## config.mk

```make
export PLATFORM = asap7
export DESIGN_NAME = microwave_timer
export DESIGN_NICKNAME = d
export VERILOG_FILES = /design/src/rtl/microwave_timer.sv
export SDC_FILE = /design/constraint.sdc
export NUM_CORES = 1
export LEC_CHECK = 0
export ABC_CLOCK_PERIOD_IN_PS = 235
export BUFFER_PORTS_ARGS = -buffer_cell BUFx3_ASAP7_75t_R
export CAP_MARGIN = 20
export CORE_UTILIZATION = 41
export CORNER = BC
export CTS_BUF_LIST = BUFx4_ASAP7_75t_R
export DETAILED_ROUTE_END_ITERATION = 10
export GPL_TIMING_DRIVEN = 0
export PLACE_DENSITY = 0.64
export SYNTH_ARGS = -nofsm -noshare
export SYNTH_HDL_FRONTEND = slang
export SYNTH_SLANG_ARGS = --single-unit
```

## constraint.sdc

```tcl
# times in ps, capacitances in fF
create_clock -name clk -period 235 [get_ports clk]
set_input_delay 23.5 -clock clk [delete_from_list [all_inputs] [get_ports clk]]
set_output_delay 23.5 -clock clk [all_outputs]
set_load 0.5 [all_outputs]
```

## src/rtl/microwave_timer.sv

```systemverilog
// microwave_timer: countdown timer core of the microwave.
// Captures cooking time as BCD keypad digits (shifted in from the right), counts
// the time down once per TICK_DIV clock cycles while running, and drives the
// magnetron enable. Range 0:00..9:59.
// Ports:
//   clk, rst_n              clock (rising edge), asynchronous active-low reset
//   key_valid, key_digit    keypad strobe and BCD digit
//   start, stop, clear      1-cycle control strobes
//   door_closed             level, 1 = door shut
//   min, sec_tens, sec_ones registered BCD time digits
//   mag_on                  registered magnetron enable, 1 only while running
//   done                    registered, 1 while the finished state is held
module microwave_timer #(
  parameter int unsigned TICK_DIV = 100
) (
  input  logic       clk,
  input  logic       rst_n,
  input  logic       key_valid,
  input  logic [3:0] key_digit,
  input  logic       start,
  input  logic       stop,
  input  logic       clear,
  input  logic       door_closed,
  output logic [3:0] min,
  output logic [3:0] sec_tens,
  output logic [3:0] sec_ones,
  output logic       mag_on,
  output logic       done
);

  typedef enum logic [1:0] {IDLE, RUN, PAUSE, DONE} state_t;

  localparam int unsigned PW = $clog2(TICK_DIV);
  localparam logic [PW-1:0] PMAX = PW'(TICK_DIV - 1);

  state_t        state;
  logic [PW-1:0] presc;

  logic       time_zero;
  logic       last_sec;
  logic [3:0] dec_min;
  logic [3:0] dec_tens;
  logic [3:0] dec_ones;

  assign time_zero = (min == 4'd0) && (sec_tens == 4'd0) && (sec_ones == 4'd0);
  // The tick that consumes the final second is the one that finishes cooking.
  assign last_sec  = (min == 4'd0) && (sec_tens == 4'd0) && (sec_ones == 4'd1);

  // BCD decrement with borrow chain ones -> tens (base 6) -> minutes.
  always_comb begin
    dec_min  = min;
    dec_tens = sec_tens;
    dec_ones = sec_ones - 4'd1;
    if (sec_ones == 4'd0) begin
      dec_ones = 4'd9;
      dec_tens = sec_tens - 4'd1;
      if (sec_tens == 4'd0) begin
        dec_tens = 4'd5;
        dec_min  = min - 4'd1;
      end
    end
  end

  always_ff @(posedge clk or negedge rst_n) begin
    if (!rst_n) begin
      state    <= IDLE;
      presc    <= '0;
      min      <= '0;
      sec_tens <= '0;
      sec_ones <= '0;
      mag_on   <= 1'b0;
      done     <= 1'b0;
    end else if (clear) begin
      state    <= IDLE;
      presc    <= '0;
      min      <= '0;
      sec_tens <= '0;
      sec_ones <= '0;
      mag_on   <= 1'b0;
      done     <= 1'b0;
    end else begin
      case (state)
        IDLE: begin
          // start takes precedence; a key arriving with it is dropped even if
          // the start itself is refused.
          if (start) begin
            if (door_closed && !time_zero) begin
              state  <= RUN;
              presc  <= '0;
              mag_on <= 1'b1;
            end
          end else if (key_valid && (key_digit <= 4'd9) && (sec_ones <= 4'd5)) begin
            min      <= sec_tens;
            sec_tens <= sec_ones;
            sec_ones <= key_digit;
          end
        end

        RUN: begin
          if (stop || !door_closed) begin
            // Pausing suppresses any tick due on this edge.
            state  <= PAUSE;
            mag_on <= 1'b0;
          end else if (presc == PMAX) begin
            presc    <= '0;
            min      <= dec_min;
            sec_tens <= dec_tens;
            sec_ones <= dec_ones;
            if (last_sec) begin
              state  <= DONE;
              mag_on <= 1'b0;
              done   <= 1'b1;
            end
          end else begin
            presc <= presc + 1'b1;
          end
        end

        PAUSE: begin
          if (stop) begin
            state    <= IDLE;
            presc    <= '0;
            min      <= '0;
            sec_tens <= '0;
            sec_ones <= '0;
          end else if (start && door_closed) begin
            state  <= RUN;
            mag_on <= 1'b1;
          end
        end

        DONE: begin
          if (start || stop || !door_closed) begin
            state <= IDLE;
            done  <= 1'b0;
          end
        end

        default: state <= IDLE;
      endcase
    end
  end

endmodule
```

* Yosys cells after proc, flatten, opt, wreduce, memory -nomap -nowiden
Cells that the tools add are included.
** Word-level totals
- Bits in registers :: 23
** Operators by class
- Magnitude comparators :: 2
- Eq/ne operators :: 21
- Add/sub/neg operators :: 4
- Multiplexer cells :: 56
- Reductions and logical operators :: 25
** Operators with widths (number)
- $mux 4 :: 21
- $mux 7 :: 6
- $ne 3x3->1 const B :: 13
- $pmux 4 s3 :: 3
- $pmux 7 s3 :: 1
- $mux 2 :: 9
- $reduce_and 7->1 :: 2
- $mux 1 :: 13
- $logic_not 4->1 :: 3
- $ne 4x4->1 const B :: 3
- $reduce_and 6->1 :: 2
- $sub 4x1->4 const B :: 3
- $reduce_and 5->1 :: 2
- $pmux 2 s4 :: 1
- $reduce_and 8->1 :: 1
- $add 7x1->7 const B :: 1
- $eq 7x7->1 const B :: 1
- $logic_and 1x1->1 :: 7
- $eq 2x2->1 const B :: 2
- $eq 4x1->1 const B :: 1
- $le 4x3->1 const B :: 1
- $le 4x4->1 const B :: 1
- $reduce_bool 4->1 :: 1
- $logic_or 1x1->1 :: 3
- other kinds (6) :: 7

* Logic depth before layout (Yosys ltp)
Gate-level depths: netlist of the first run.
- Depth in word-level cells :: 9
- Depth in mapped cells :: 8
- Mapped depth without buffers :: 6

* Worst setup path after synthesis of the first run
No wires, ideal clock.
- Path type :: register to register
- From :: register min[0]
- To :: register state[1]
- Slack :: 31.5 ps
- Arrival time :: 188.8 ps
- Stages on the path, launching flop included :: 8
- Library setup time :: 14.7 ps
- Period minus slack after synthesis :: 203.5 ps
- Required time :: 220.3 ps
- Path buffers :: 1
- Path through :: DFFASRHQNx1 > BUFx6f > AND5x2 > AND5x2 > NOR3x1 > AOI211x1 > AND3x1 > AO21x2
** On the way
- Longest elaborated chain between the ends :: 7
- Elaborated cells between the ends (all ways) :: 9
- Classes of those cells :: 2 x eq/ne; 7 x reduce/logical
** Ends and longest elaborated chain
- start: declaration :: line 24 : output logic [3:0] min,
- start signal: assignment :: line 93 : min <= sec_tens;
- start signal: assignment :: line 106 : min <= dec_min;
- $logic_not 4->1 * :: line 45, 47
- $logic_and 1x1->1 * :: line 45, 47
- $logic_and 1x1->1 :: line 45 : assign time_zero = (min == 4'd0) && (sec_tens == 4'd0) && (sec_ones == 4'd0);
- $logic_not 1->1 :: line 87 : if (door_closed && !time_zero) begin
- $logic_and 1x1->1 :: line 87
- $ne 3x3->1 (no line)
- $reduce_and 6->1 (no line) *
- end signal: assignment :: line 88 : state <= RUN;
- end signal: assignment :: line 102 : state <= PAUSE;
- end signal: assignment :: line 110 : state <= DONE;
- end: declaration :: line 36 : state_t state;
Mark *: on every way between the ends. The rest lies on a longest branch, timed or not.
A chain may end at the register's enable or synchronous reset.

* Worst setup path in the final report of the first run
- From :: register state[1]
- To :: register state[0]
** On the way
- Longest elaborated chain between the ends :: 3
- Elaborated cells between the ends (all ways) :: 13
- Classes of those cells :: 9 x eq/ne; 2 x mux; 2 x reduce/logical
** Ends and longest elaborated chain
- start signal: assignment :: line 66 : state <= IDLE;
- start signal: assignment :: line 74 : state <= IDLE;
- start signal: assignment :: line 88
- $eq 2x2->1, or another cell as far along :: line 82 : case (state)
- $ne 4x4->1 (no line), or another cell as far along
- $reduce_and 6->1 (no line) / $mux 2 (equally long branches)
Several ways; a longest one is shown, not always the timed one.

==> qor.csv, run 1 <==
metric;value;unit
grt.total_usage;0.0662;
fin_ws;12.8;ps
final_nets;265;
syn_avg_cell_area;0.130;um2
die_height;9.99;um
powerDensity;31700;mW/mm2
first_pass_iters;3;
drc;0;
cts_max_level;1;
setup_tns;0;ps
top_layer_used;M5;
synth_top_cell_area_share;0.333;
p_leak;16.4;nW
routed_wl;515;um
grt_overflow;0;
synth-warning-count;1;
ys_seq_elements;23;
grt_max_degree;24;
die_w;9.99;um
rows;29;
drive_above_1_share;0.344;
yosysTopAreaCell;DFFASRHQNx1;
m4WireLength;38;um
viasPerCell;6.53;
slew_viol_final;0;
grt_pass1_vias;1873;
clk_latency;41;ps
path_class;reg -> reg;
start_kind;flop;
timing_worst_slew_pin_value;77.8;ps
vias;2031;
setup_viol;0;
die_area;99.9;um2
post-route-util;0.506;
port_buffers;24;
n_antenna_cell;0;
cts_sinks;23;
root_buffer;BUFx4;
cts_buffer_depth;2;
hold_viol;0;
min_period;222;ps
postCtsSetupRepairBufs;0;
gp_congestion;0.535;
drv_cap;0;
tritoncts;done;
synth.top_cells.by_area;DFFASRHQNx1 33%, AO21x1 7.0%, OA21x2 5.5%;
core_area;62.2;um2
antenna_left;0;
path_clk_slew;18;ps
detail_route.wl_per_cell;1.66;um
grt_pass1_wl;861;um
cts_made_buffers;3;
skew;2.80;ps
dp_slack;15.8;ps
final_common_cell;BUFx3;
cp-end-kind;flop;
crit_arrival;250;ps
wl_m3;250;um
synth_area;26.2;um2
m2Wirelength;212;um
finalCritPeriodShare;0.946;
critical_path_required;263;ps
dp_hpwl;397;um
first_iter_violations;29;
critical_path.max_fanout;9;
area_growth;20.1;%
slew_headroom;0.757;
rsz0062_at_grt;no;
ios;25;
synthCells;201;
outcome;completed;
mostFrequentLayoutCells;29 x BUFx3, 26 x INVx1, 23 x DFFASRHQNx1, 23 x TIEHIx1, 21 x AO21x1;
synthDistinctLibCells;38;
yosysSeqAreaShare;0.333;
peakVddDrop;5.68;mV
clock.fmax;4500;MHz
start_util;0.422;
hp-class;in -> reg;
## synth_stat cells, drive strengths merged
cell       number
OR2             8
NAND2          13
AOI22           2
NOR3            1
BUF             9
AO32           10
OR4             3
XNOR2           1
OAI22           1
TIEHI           1
OAI21          11
AND4            5
NOR2            6
AO31            1
OA21           14
INV            27
AND2            9
OR3             6
AOI21           8
AOI211          2
OA22            2
NAND3           2
AND3            7
DFFASRHQN      23
AO21           22
AO22            1
OA211           3
AND5            3
## where the power goes
part	switching [mW]	internal, mW
clock	0.0473	0.0323
combinational	0.328	0.332
sequential	0.0628	0.196
## critical path, stage by stage (launching register included)
cell,delay (ps)
DFFASRHQNx1,58
INVx2,21
OA211x2,37
AOI21x1,18
AOI211x1,35
AO21x1,27
NAND3x1,13
## registers in the layout (all words and copies together) (netlist names)
name      flops
presc         7
min           4
sec_ones      4
sec_tens      4
state         2
done          1
mag_on        1
## stage by stage
stage	instances	hold slack, ps	power, mW	area, um2
after detailed placement	305	29.0	0.922	31.0
after CTS	311	2.97	1.00	31.5
final	311	3.99	0.998	31.5
after floorplan	223	6.60	0.801	27.2
after global routing	311	3.35	1.04	31.5
after global placement	305	29.0	0.920	31.0
## layout make-up
cell class / count / area [um2]
Buffer: 9 / 1.05
Clock buffer: 3 / 0.306
Clock inverter: 1 / 0.0583
Fill cell: 341 / 30.7
Inverter: 27 / 1.20
Multi-Input combinational cell: 141 / 15.2
Sequential cell: 23 / 8.72
Tap cell: 58 / 1.69
Tie cell: 23 / 1.01
Timing Repair Buffer: 26 / 2.25
## logic make-up (layout without fill, tap and decap cells)
group	after synthesis	in the layout	synth area share
XOR/XNOR	1	1	0.00612
other	1	23	0.00167
flip-flops	23	23	0.333
AO/OA/AOI/OAI	77	77	0.326
AND/OR/NAND/NOR	63	63	0.248
buffers and inverters	36	66	0.0857
## metal layers
metal / GRT usage / vias to the layer above
M7: 0 / -
M6: 0 / 0
M5: 0.0180 / 0
M4: 0.0185 / 18
M3: 0.129 / 90
M2: 0.156 / 1127
M1: - / 796
## worst paths after layout
check	start	endpoint	slack, ps	cells past startpoint
setup / recovery	state[1]	state[0]	13	6
hold / removal	key_digit[0]	sec_ones[0]	4	4
setup reg to reg	state[1]	state[0]	13	6
hold reg to reg	mag_on	mag_on	38	1
max in group asynchronous	rst_n	presc[4]	203	3
min in group asynchronous	rst_n	sec_tens[3]	13	3
## timing repair
item                                   4_1_cts  5_1_grt
hold buffers                                 2        0
endpoints found under the hold margin       23        0
resized for setup                            0        0
(Power assumes the default switching activity.)
==> run 2, diff against run 1 <==
- CTS_BUF_LIST: BUFx4_ASAP7_75t_R -> not set
==> run 2 against run 1 <==
  * Design area up 0.74%
  * Wire length up 2.3%
  * Critical path depth unchanged
  * Sequential cell count unchanged
  * Sequential share of layout area down 0.20 points
  * Setup slack worse by 0.41 ps
  * Non-clock buffer count up 2
  * Count of clock-buffer cells in the layout up 1
  * Utilization up 0.38 points
  * Register-to-register slack about the same
  * Global-route usage up 0.072 points
  * Final cell count up 0.64%
  * Critical path type unchanged
  * Critical endpoint unchanged
==> qor.csv, run 2 (synthesis gave the netlist of run 1 again) <==
metric;value;unit;change
path_clk_slew;28;ps;+10 ps
grt.total_usage;0.0669;;+0.000723
rows;29;;unchanged
grt_max_degree;21;;-13%
cts_resized;0;;unchanged
regMostFlops;presc;;
clock.fmax;4490;MHz;-0.18%
post-route-util;0.510;;+0.00375
die_height;9.99;um;unchanged
pwr-share-comb;0.652;;-0.009
core_area;62.2;um2;unchanged
hold_slack;6.97;ps;+2.98 ps
first_pass_iters;2;;-1
clk_latency;37;ps;-3 ps
mostFrequentLayoutCells;29 x BUFx3, 26 x INVx1, 23 x DFFASRHQNx1, 23 x TIEHIx1, 21 x AO21x1;;
tritoncts;done;;
root_buffer;BUFx2;;
p_leak;16.6;nW;+1.1%
crit_arrival;248;ps;-2 ps
die_area;99.9;um2;unchanged
antenna_left;0;;unchanged
cpPeakStageDelay;59;ps;+2 ps
slew_headroom;0.783;;+0.0257
finalCritPeriodShare;0.947;;+0.00173
peakVddDrop;6.30;mV;+11%
switchingPower;438;uW;+0.14%
skew;4.43;ps;+1.63 ps
viasPerCell;6.75;;+3.4%
drive_above_1_share;0.349;;+0.00515
final_common_cell;BUFx3;;
crit_path_cell_trace;INVx2 > OA211x2 > AOI21x1 > AOI211x1 > AO21x1 > NAND3x1;;
m4_usage;0.0185;;unchanged
ios;25;;unchanged
holdPathStages;4;;unchanged
p_int;575;uW;+2.6%
grtUsagem2;0.161;;+0.00485
clockPowerShare;0.092;;+0.012
cp-end-kind;flop;;
area_growth;21.0;%;
die_w;9.99;um;unchanged
path_class;reg -> reg;;
critical_path_required;260;ps;-3 ps
dp_hpwl;397;um;unchanged
n_antenna_cell;0;;unchanged
detail_route.wl_per_cell;1.68;um;+1.7%
cts_sinks;23;;unchanged
largest_reg_flops;7;;unchanged
cts_max_level;1;;unchanged
setup_viol;0;;unchanged
ctsHoldBuffers;4;;+2
powerDensity;32000;mW/mm2;+0.75%
grt_most_used_layer;M2;;
hp-class;in -> reg;;
final_nets;267;;+0.75%
grtUsagem3;0.126;;-0.00251
grt_pass1_wl;865;um;+0.46%
postCtsSetupRepairBufs;0;;unchanged
critical_path.max_fanout;9;;unchanged
first_iter_violations;39;;+34%
cts_made_buffers;3;;unchanged
critical-path-slowest-cell;DFFASRHQNx1;;
timing_worst_slew_pin_value;69.5;ps;-8.24 ps
start_util;0.422;;unchanged
rsz0062_at_grt;no;;
routed_wl;527;um;+2.3%
vias;2114;;+4.1%
grt_pass1_vias;1883;;+0.53%
min_period;223;ps;+0.407 ps
cts_buffer_depth;2;;unchanged
hold_viol;0;;unchanged
fin_ws;12.4;ps;-0.407 ps
fin_area;31.7;um2;+0.74%
sequentialPowerShare;0.255;;-0.004
port_buffers;24;;unchanged
grt_overflow;0;;unchanged
outcome;completed;;
drv_cap;0;;unchanged
drc;0;;unchanged
dp_slack;15.8;ps;unchanged
dpl_cell_area;31.0;um2;unchanged
gp_congestion;0.535;;unchanged
rr_worst_depth;6;;unchanged
setup_tns;0;ps;unchanged
slew_viol_final;0;;unchanged
start_kind;flop;;
sw_frac_of_total;0.433;;-0.00588
run 2: cell types whose count changed in the layout (fill, tap and decap cells not counted):
cell,previous run,this run
BUFx12,0,1
BUFx2,2,7
INVx2,2,1
BUFx4,3,0
run 2: per-stage QoR:
stage | cells | total power, mW
after floorplan | 223 | 0.801
after global placement | 305 | 0.920
after detailed placement | 305 | 0.922
after CTS | 313 | 1.02
after global routing | 313 | 1.05
final | 313 | 1.01
run 2: worst max-delay path: cells and delay by family, from the launching register on:
family          cells  cell delay (ps)
buf+inv             1               21
flops               1               59
simple gates        1               13
compound gates      4              116
run 2: routing by layer:
layer	share of wire	wire length [um]	up-vias
M7	0	0	-
M6	0	0	0
M3	0.48	254	111
M2	0.40	211	1185
M5	0.028	15	0
M4	0.087	46	18
M1	-	-	800
run 2: cell type report:
type / count / area [um2]
timing repair buffer: 28 / 2.39
tie: 23 / 1.01
tap: 58 / 1.69
clock buffer: 4 / 0.452
inverter: 27 / 1.20
multi-input combinational: 141 / 15.2
fill: 340 / 30.5
sequential: 23 / 8.72
buffer: 9 / 1.05
run 2: power by group through the flow:
stage	sequential [mW]	combinational, mW	clock, mW
final	0.259	0.661	0.0936
after global routing	0.263	0.689	0.100
after CTS	0.259	0.662	0.0960
after detailed placement	0.263	0.659	0
after global placement	0.263	0.657	0
after floorplan	0.254	0.547	0
run 2: path summary, 6_finish.rpt:
check / from / to / slack [ps]
max in group asynchronous: rst_n / presc[2] / 174
min in group asynchronous: rst_n / mag_on / 11
worst min-delay path: key_digit[0] / sec_ones[0] / 7
worst max-delay path: state[1] / state[0] / 12
worst min register to register: mag_on / mag_on / 38
worst max register to register: state[1] / state[0] / 12
==> run 3, diff against run 2 <==
- ABC_AREA: not set -> 1
- ABC_CLOCK_PERIOD_IN_PS: 235 -> not set
- GPL_TIMING_DRIVEN: 0 -> not set
==> run 3 against run 2 <==
  * Hold slack improved by 1.7 ps
  * Highest routed layer unchanged
  * Sequential power down 8.5%
  * Design area up 17%
  * Critical path depth increased by 3
  * Critical path type unchanged
==> qor.csv, run 3 <==
metric;value;unit;change
synth-compound-area-share;0.240;;-0.0857
synthCells;242;;+20%
cts_resized;0;;unchanged
cts_max_level;1;;unchanged
sw_frac_of_total;0.507;;+0.0742
ios;25;;unchanged
critical_path_required;262;ps;+2 ps
viasPerCell;6.12;;-9.4%
port_buffers;24;;unchanged
final_common_cell;NAND2x1;;
sequentialPowerShare;0.208;;-0.047
synth-warning-count;1;;unchanged
finalCritPeriodShare;0.939;;-0.00834
p_leak;19.6;nW;+18%
drc;0;;unchanged
hp-class;in -> reg;;
fin_area;37.2;um2;+17%
postCtsSetupRepairBufs;0;;unchanged
pwr-share-comb;0.706;;+0.054
synthTopCellsByCount;38 x NAND2x1, 29 x INVx1, 27 x OAI21x1, 25 x NOR2x1, 23 x DFFASRHQNx1;;
timing_worst_slew_pin_value;78.0;ps;+8.46 ps
power;1.14;mW;+12%
clockPowerShare;0.086;;-0.006
powerDensity;30600;mW/mm2;-4.3%
async_reset_ff_frac;1.00;;unchanged
yosysSeqAreaShare;0.275;;-0.0573
slew_headroom;0.756;;-0.0264
hold_slack;8.71;ps;+1.74 ps
die_height;10.8;um;+7.9%
p_int;562;uW;-2.3%
syn_avg_cell_area;0.131;um2;+0.34%
synth_xor_area_frac;0.0405;;+0.0344
gp_congestion;0.544;;+1.7%
vias;2214;;+4.7%
switchingPower;577;uW;+32%
grt.total_usage;0.0667;;-0.000213
synth_area;31.7;um2;+21%
synthAdderAreaFrac;0;;unchanged
detail_route.wl_per_cell;1.62;um;-4.0%
antenna_left;0;;unchanged
setup_viol;0;;unchanged
synth.most_common_cell;NAND2x1;;
grt_pass1_vias;2101;;+12%
synth.top_cells.by_area;DFFASRHQNx1 28%, NAND2x1 11%, OAI21x1 9.9%;;
largest_reg_flops;7;;unchanged
ctsHoldBuffers;4;;unchanged
yosys.area_share.simple;0.363;;+0.116
cts_sinks;23;;unchanged
area_growth;17.6;%;
dpl_cell_area;36.5;um2;+18%
min_period;221;ps;-1.96 ps
root_buffer;BUFx2;;
cts_made_buffers;3;;unchanged
critical_path.max_fanout;9;;unchanged
final_nets;310;;+16%
n_antenna_cell;0;;unchanged
start_util;0.419;;-0.00274
start_kind;flop;;
routed_wl;585;um;+11%
synth_top_cell_area_share;0.275;;-0.0573
drv_cap;0;;unchanged
synth_comb_area_leader;simple AND/OR/NAND/NOR gates;;
yosysTopAreaCell;DFFASRHQNx1;;
first_iter_violations;54;;+38%
grt_pass1_wl;982;um;+14%
regMostFlops;presc;;
drive_above_1_share;0.272;;-0.0772
cts_buffer_depth;2;;unchanged
setup_tns;0;ps;unchanged
rsz0062_at_grt;no;;
clk_latency;38;ps;about the same
synth_ff_type;DFFASRHQNx1;;
dp_hpwl;471;um;+18%
path_class;reg -> reg;;
peakVddDrop;5.50;mV;-13%
die_area;116;um2;+17%
synthDistinctLibCells;34;;-11%
grt_overflow;0;;unchanged
slew_viol_final;0;;unchanged
crit_arrival;248;ps;about the same
skew;3.61;ps;-0.817 ps
outcome;completed;;
cp-end-kind;flop;;
first_pass_iters;3;;+1
mostFrequentLayoutCells;38 x NAND2x1, 31 x BUFx3, 29 x INVx1;;
path_clk_slew;33;ps;+5 ps
tritoncts;done;;
core_area;75.6;um2;+22%
clock.fmax;4530;MHz;+0.89%
hold_viol;0;;unchanged
die_w;10.8;um;+7.9%
grt_max_degree;24;;+14%
rows;32;;+10%
ys_seq_elements;23;;unchanged
run 3: cell count changes after synthesis, sizes merged, moves of 7 or more:
| cell | delta |
|---|---|
| OAI21 | +16 |
| OA21 | -10 |
| AO21 | -17 |
| NAND2 | +30 |
| NOR3 | +7 |
| NAND3 | +7 |
| NOR2 | +23 |
| INV | +9 |
run 3: path summary, 6_finish.rpt:
check / start / endpoint / slack [ps] / cells after the start
worst max-delay path: sec_tens[1] / presc[5] / 14 / 9
max in group asynchronous: rst_n / sec_tens[2] / 202 / 3
worst max register to register: sec_tens[1] / presc[5] / 14 / 9
min in group asynchronous: rst_n / done / 14 / 3
worst min-delay path: key_digit[3] / sec_ones[3] / 9 / 4
worst min register to register: presc[4] / presc[4] / 46 / 1
run 3: cell type report:
type | instances | area [um2]
Clock buffer | 4 | 0.452
Multi-Input combinational cell | 177 | 20.4
Fill cell | 422 | 38.3
Tie cell | 23 | 1.01
Timing Repair Buffer | 35 | 3.00
Inverter | 36 | 1.79
Tap cell | 64 | 1.87
Sequential cell | 23 | 8.72
run 3: stage by stage:
| stage | utilization | setup slack [ps] | cells |
|---|---|---|---|
| after detailed placement | 0.483 | 18.9 | 354 |
| after CTS | 0.493 | 15.1 | 362 |
| after global placement | 0.483 | 22.7 | 354 |
| after global routing | 0.493 | 5.18 | 362 |
| after floorplan | - | 35.6 | 264 |
| final | 0.493 | 14.3 | 362 |
run 3: worst max-delay path, cell delays in order, from the launching register on:
cell and delay (ps):
DFFASRHQNx1 59, NAND2x1 22, NOR2x1 17, NAND2x1 20
OAI21x1 13, AND2x2 21, NOR2x1 13, BUFx3 25
NAND2x1 9, NAND2x1 10
run 3: logic make-up after synthesis:
kind of cell	Yosys count
AND/OR/NAND/NOR	105
flip-flops	23
AO/OA/AOI/OAI	64
buffers and inverters	41
other	1
XOR/XNOR	8
run 3: power by group through the flow:
stage | Combinational, mW | Clock, mW | Sequential [mW]
after CTS | 0.808 | 0.0987 | 0.238
after global routing | 0.845 | 0.103 | 0.241
after global placement | 0.804 | 0 | 0.241
after floorplan | 0.678 | 0 | 0.245
after detailed placement | 0.805 | 0 | 0.242
final | 0.804 | 0.0977 | 0.237
run 3: routing by layer:
metal | routed length (um) | GRT usage | share of wire
M4 | 38 | 0.0153 | 0.065
M5 | 16 | 0.0167 | 0.027
M6 | 0 | 0 | 0
M3 | 292 | 0.134 | 0.50
M2 | 238 | 0.158 | 0.41
M7 | 0 | 0 | 0
